--- src/rtl/fifo_rd_pkg.sv ---
// Shared types and constants for the FIFO-to-stream read adapter.
package fifo_rd_pkg;

  typedef enum logic [1:0] {
    IDLE  = 2'd0,
    RUN   = 2'd1,
    DRAIN = 2'd2
  } state_t;

  localparam int unsigned PREFETCH_DEPTH = 2;

endpackage : fifo_rd_pkg

--- src/rtl/fifo_rd_skid.sv ---
// Two-entry in-order prefetch buffer. The head entry always sits in r_head,
// so the stream data output is a plain register.
module fifo_rd_skid
  import fifo_rd_pkg::*;
#(
  parameter int unsigned DATA_WIDTH = 8
) (
  input  logic                  clk,
  input  logic                  reset,
  input  logic                  i_push,
  input  logic [DATA_WIDTH-1:0] i_data,
  input  logic                  i_pop,
  output logic                  o_valid,
  output logic [DATA_WIDTH-1:0] o_data,
  output logic [1:0]            o_count
);

  logic [DATA_WIDTH-1:0] r_head;
  logic [DATA_WIDTH-1:0] r_tail;
  logic [1:0]            r_count;

  // Shift-style update: a pop moves tail to head; a push fills the first free slot.
  always_ff @(posedge clk or posedge reset) begin
    if (reset) begin
      r_head  <= '0;
      r_tail  <= '0;
      r_count <= '0;
    end else begin
      case ({i_push, i_pop})
        2'b10: begin
          if (r_count == 2'd0) r_head <= i_data;
          else                 r_tail <= i_data;
          r_count <= r_count + 2'd1;
        end
        2'b01: begin
          r_head  <= r_tail;
          r_count <= r_count - 2'd1;
        end
        2'b11: begin
          // Occupancy unchanged; the new word lands behind whatever survives the pop.
          if (r_count == 2'(PREFETCH_DEPTH)) begin
            r_head <= r_tail;
            r_tail <= i_data;
          end else begin
            r_head <= i_data;
          end
        end
        default: ;
      endcase
    end
  end

  assign o_valid = (r_count != 2'd0);
  assign o_data  = r_head;
  assign o_count = r_count;

endmodule : fifo_rd_skid

--- src/rtl/fifo_rd_stream.sv ---
// Reads words from a synchronous-read FIFO and presents them as a valid/ready
// stream through a two-entry prefetch buffer.
// Optional transfer counter (cnt_clr / word_cnt) enabled by FIFO_RD_STREAM_CNT_EN.
module fifo_rd_stream
  import fifo_rd_pkg::*;
#(
  parameter int unsigned DATA_WIDTH = 8,
  parameter int unsigned CNT_WIDTH  = 16
) (
  input  logic                  clk,
  input  logic                  reset,
  input  logic                  enable,
  input  logic                  fifo_empty,
  output logic                  fifo_rd_cs,
  output logic                  fifo_rd_en,
  input  logic [DATA_WIDTH-1:0] fifo_data,
  output logic                  m_valid,
  input  logic                  m_ready,
  output logic [DATA_WIDTH-1:0] m_data,
  output logic                  busy
`ifdef FIFO_RD_STREAM_CNT_EN
  ,
  input  logic                  cnt_clr,
  output logic [CNT_WIDTH-1:0]  word_cnt
`endif
);

  state_t     r_state;
  logic       r_inflight;
  logic [1:0] w_count;
  logic       w_xfer;
  logic       w_pop;
  logic [2:0] w_pending;

  assign w_xfer = m_valid & m_ready;

  // Outstanding words after this edge's transfer; crediting the departing head
  // is what lets a pop issue every cycle while the buffer never exceeds two entries.
  assign w_pending = {1'b0, w_count} + {2'b00, r_inflight} - {2'b00, w_xfer};

  assign w_pop = enable && !fifo_empty && (r_state == RUN) &&
                 (w_pending < 3'(PREFETCH_DEPTH));

  assign fifo_rd_cs = w_pop;
  assign fifo_rd_en = w_pop;
  assign busy       = r_inflight | (w_count != 2'd0);

  // Control FSM plus the in-flight flag for the FIFO's one-cycle read latency.
  always_ff @(posedge clk or posedge reset) begin
    if (reset) begin
      r_state    <= IDLE;
      r_inflight <= 1'b0;
    end else begin
      r_inflight <= w_pop;
      case (r_state)
        IDLE:    if (enable) r_state <= RUN;
        RUN:     if (!enable) r_state <= DRAIN;
        DRAIN: begin
          if (enable)     r_state <= RUN;
          else if (!busy) r_state <= IDLE;
        end
        default: r_state <= IDLE;
      endcase
    end
  end

  fifo_rd_skid #(
    .DATA_WIDTH(DATA_WIDTH)
  ) u_skid (
    .clk     (clk),
    .reset   (reset),
    .i_push  (r_inflight),
    .i_data  (fifo_data),
    .i_pop   (w_xfer),
    .o_valid (m_valid),
    .o_data  (m_data),
    .o_count (w_count)
  );

`ifdef FIFO_RD_STREAM_CNT_EN
  logic [CNT_WIDTH-1:0] r_word_cnt;

  // Transfer counter; clear wins over a coincident transfer, wraps naturally.
  always_ff @(posedge clk or posedge reset) begin
    if (reset)        r_word_cnt <= '0;
    else if (cnt_clr) r_word_cnt <= '0;
    else if (w_xfer)  r_word_cnt <= r_word_cnt + 1'b1;
  end

  assign word_cnt = r_word_cnt;
`endif

endmodule : fifo_rd_stream

--- config.mk ---
export PLATFORM = ihp-sg13g2
export DESIGN_NAME = fifo_rd_stream
export DESIGN_NICKNAME = d
export VERILOG_FILES = /design/src/rtl/fifo_rd_pkg.sv /design/src/rtl/fifo_rd_skid.sv /design/src/rtl/fifo_rd_stream.sv
export SDC_FILE = /design/constraint.sdc
export NUM_CORES = 1
export LEC_CHECK = 0
export BUFFER_PORTS_ARGS = -buffer_cell sg13g2_buf_2
export CORE_AREA = 20 20 83 86
export DETAILED_ROUTE_END_ITERATION = 10
export DIE_AREA = 0 0 103 106
export GPL_TIMING_DRIVEN = 0
export PLACE_DENSITY = 0.79
export SLEW_MARGIN = 20
export SYNTH_ARGS = -nofsm -noshare
export SYNTH_HDL_FRONTEND = slang
export SYNTH_SLANG_ARGS = --single-unit
--- constraint.sdc ---
create_clock -name clk -period 1.28 [get_ports clk]
set_input_delay 0.128 -clock clk [delete_from_list [all_inputs] [get_ports clk]]
set_output_delay 0.128 -clock clk [all_outputs]
set_load 0.02 [all_outputs]
==> results.md <==
Status:
- The flow ran to the end, and the final reports show no timing, DRC or antenna violations.

Setup path:
- STA classifies the critical path endpoint as an output port.
- Among all stages on the critical path, the largest delay is contributed by dfrbpq_2.
- The signal on the critical path passes through o21ai_1 > a21oi_2 > nor4_2 > buf_1 > buf_2.
- The worst-case register-to-register setup slack is 0.26 ns.
- The class of the most critical setup path is reg2out.
- The endpoint of the worst register-to-register path is u_skid.o_data[6]$_DFFE_PP0P_.
- The critical path contains buffers and inverters numbering 2 combined.
- For the worst flop-to-flop path, the logic depth is 6.
- The family of cells with the greatest summed delay on the critical path is compound AO/OA/AOI/OAI gates.
- The required time of the worst setup path is 1.15 ns.
- Along the worst path, the maximum fanout reaches 8.
- The largest single stage delay on the critical path is 0.24 ns.
- The worst setup path is launched from a register.
- The startpoint identified for the worst register-to-register timing path is u_skid.o_count[0]$_DFFE_PP0P_.
- Data arrives at the worst endpoint at 1.05 ns.

Yosys:
- In the post-synthesis netlist, the biggest area contributors are dfrbpq_1 59%, mux2_1 25%, a21oi_1 2.6%.
- The count of yosys warnings during synthesis is 1.
- The dominant synthesized flop cell is dfrbpq_1.
- The post-synthesis sequential area ratio is 58.70%.
- The dominant cell by count in the synthesized netlist is mux2_1.
- The number of nets in the synthesized netlist is 87.
- By count the netlist is led by 24 x mux2_1, 21 x dfrbpq_1, 5 x a21oi_1, 4 x inv_1, 3 x buf_4.
- After synthesis, the largest area contributor takes up 58.70% of total cell area.
- The cell area after technology mapping is 1753 sq um.
- In this run the mean area of a mapped cell was 23.69 sq um.
- The netlist uses 20 different library cells.
- Of all cell types, the one taking the most synthesized area is dfrbpq_1.
- The number of standard cells after synthesis is 74.
- The synthesized design contains 21 register bits.

Clocking:
- Counting the buffers created by CTS gives 5.
- The number of levels in the clock H-tree is 2.
- The cell at the root of the clock tree is buf_2.
- The TritonCTS clock tree is done.
- Clock-pin slew was measured on the worst setup and hold paths at 0.07 ns.
- For this design, the sink count on the clock tree is 21.
- The largest buffer count on any clock path is 2.
- After clock tree synthesis, the flow added hold-fix buffers numbering 0.
- At the later pin of the worst-skew pair, clock insertion delay measures 0.20 ns.

GRT:
- Global routing used 4.171% of the available tracks across all layers.
- The number of global-route vias before repair is 704.
- The first global-routing pass estimated 4.593 mm of wire.
- The initial antenna violation count is 0.
- Entering global routing, the biggest net connects 9 pins.
- The overall overflow remaining after global route is 0.

Min path:
- The startpoint of the tightest hold check path is enable.
- The worst hold path belongs to the class in2reg.
- The worst hold path cell count is 2.
- For hold timing, the worst endpoint is r_state[1]$_DFFE_PP0P_.

Timing:
- The worst setup slack after layout is 0.09982 ns.
- Based on the critical path, the design can be clocked at up to 847.3 MHz.
- Headroom to the max-slew limit came out at 90.84%.
- The slew at the pin closest to its max-slew limit is 0.2297 ns.
- The max-fanout violation count was 0.
- For the final routed database, the setup TNS stands at 0 ns.
- The clock arrives with 0.004265 ns of skew.
- The final hold violation count is 0.
- The count of final max-slew check failures is 0.
- The final cycle utilization of the critical path is 92.20%.
- Setup violations remaining at the end of the flow were counted as 0.
- Counting I/O delays and the setup requirement, the final critical path takes 1.180 ns.
- Setup repair after global routing left no endpoint under its margin.
- The worst-case hold slack is 0.05253 ns.

Pwr:
- The leakage power is 117.0 nW.
- The design draws 1.734 mW.
- The maximum ir drop on the vdd rail is 3.716 mV.
- In this run the power density over the cells is 831.2 nW/um^2.

Floorplanning:
- The initial utilization of the core area, before any placement, comes to 46.44%.
- The die covers 10,920 sq um.
- The floorplan step defined a core boundary enclosing 3774 sq um.
- For this design the top-level I/O count stands at 25.
- The floorplan step set the die width to 103 um.
- The die height is 106 um.
- The cell row count is 16.
- The well tap count is 0.

Place:
- In this run the cell area measured after placement is 1999 sq um.
- The final RePlAce weighted congestion is 0.5223.
- At the placement stage, the worst setup path has a slack of 0.1882 ns.
- The count of buffers from port buffering is 24.
- The number of placed instances, taps included, is 102.
- Summed over all nets, the half-perimeter wirelength after detailed placement is 2.274 mm.

Finish:
- The storage element area is 1031 sq um.
- The growth of design area from synthesis to finish is 19.05%.
- The final instance area is 2087 sq um.
- The post-route netlist has 34.23% of its cells at a drive strength greater than 1.
- The number of antenna diodes in the final layout is 0.
- The number of nets in the final layout is 123.
- The area occupied by multi-input gates is 658.6 sq um.
- The final cell count without fillers is 111.
- Counting the fill cells in the layout gives 212.
- The share of the core filled with cells in the final layout is 55.29%.

Drt:
- The number of antenna-violating nets in the routed design is 0.
- The residual DRC count is 0.
- The vias after detailed routing is 627.
- The vias per cell is 5.649.
- Before antenna repair, the detailed router went through 3 iterations.
- The routed length per placed instance is 27.52 um.
- The detailed-route wire length is 3.055 mm.
- The detailed router finished its first iteration with 19 violations.

Run:
- Across the run, the number of max-cap violations was 0.
==> metal layers <==
layer | GRT usage (%) | vias to the layer above | wire length [um]
Metal5 | 0 | - | 0
Metal4 | 0 | 0 | 4
Metal3 | 6.781 | 2 | 1453
Metal2 | 10.44 | 278 | 1598
Metal1 | - | 347 | -
==> registers in the layout, summed over array words and instances, names as in the netlist <==
register        count
r_inflight          1
r_state             2
u_skid.o_count      2
u_skid.o_data       8
u_skid.r_tail       8
==> cell families after synthesis <==
group           count (synthesis)  synth area share [%]
mux                            25                 25.98
flops                          21                 58.70
simple gates                   12                 6.729
buf+inv                         9                 4.658
compound gates                  6                 3.106
xor+xnor                        1                0.8282
==> layout by cell type, fill, tap and decap left out, types with 2 or more instances in the layout <==
cell,netlist,layout
buf_4,3,3
nand2_1,2,2
mux2_1,24,24
dfrbpq_1,21,20
buf_1,1,6
inv_1,4,7
nand3_1,2,2
a21oi_1,5,4
buf_2,1,30
==> layout make-up <==
type | instances | area share, %
multi-input cells | 44 | 31.57
plain buffers | 5 | 2.870
clock inverters | 3 | 0.7826
flip-flops and latches | 21 | 49.39
inverters | 4 | 1.043
repair buffers | 29 | 12.17
clock buffers | 5 | 2.174
==> what timing repair did <==
item / CTS / global route
pin swaps: 0 / 1
endpoints found under the setup margin: 1 / 1
setup buffers: 0 / 1
resized for setup: 1 / 2
endpoints found under the hold margin: 0 / 0
gates cloned: 0 / 0
==> power by group <==
| part | switching (mW) | total (mW) | internal (mW) |
|---|---|---|---|
| clock | 0.143 | 0.228 | 0.0851 |
| sequential | 0.0563 | 1.17 | 1.12 |
| combinational | 0.150 | 0.333 | 0.182 |
| total | 0.349 | 1.73 | 1.38 |
==> worst max-delay path by stage <==
| stage | start | to | slack (ns) | cells past startpoint |
|---|---|---|---|---|
| after global routing | r_inflight$_DFF_PP0_ | fifo_rd_cs | 0.02 | 5 |
| final | r_inflight$_DFF_PP0_ | fifo_rd_cs | 0.1 | 5 |
| after floorplan | r_inflight$_DFF_PP0_ | fifo_rd_en | 0.17 | 4 |
| after global placement | m_ready | fifo_rd_en | 0.28 | 7 |
| after detailed placement | m_ready | fifo_rd_en | 0.19 | 7 |
| after CTS | r_inflight$_DFF_PP0_ | fifo_rd_en | 0.04 | 5 |
Note: power is estimated with default switching activity, not from simulation.
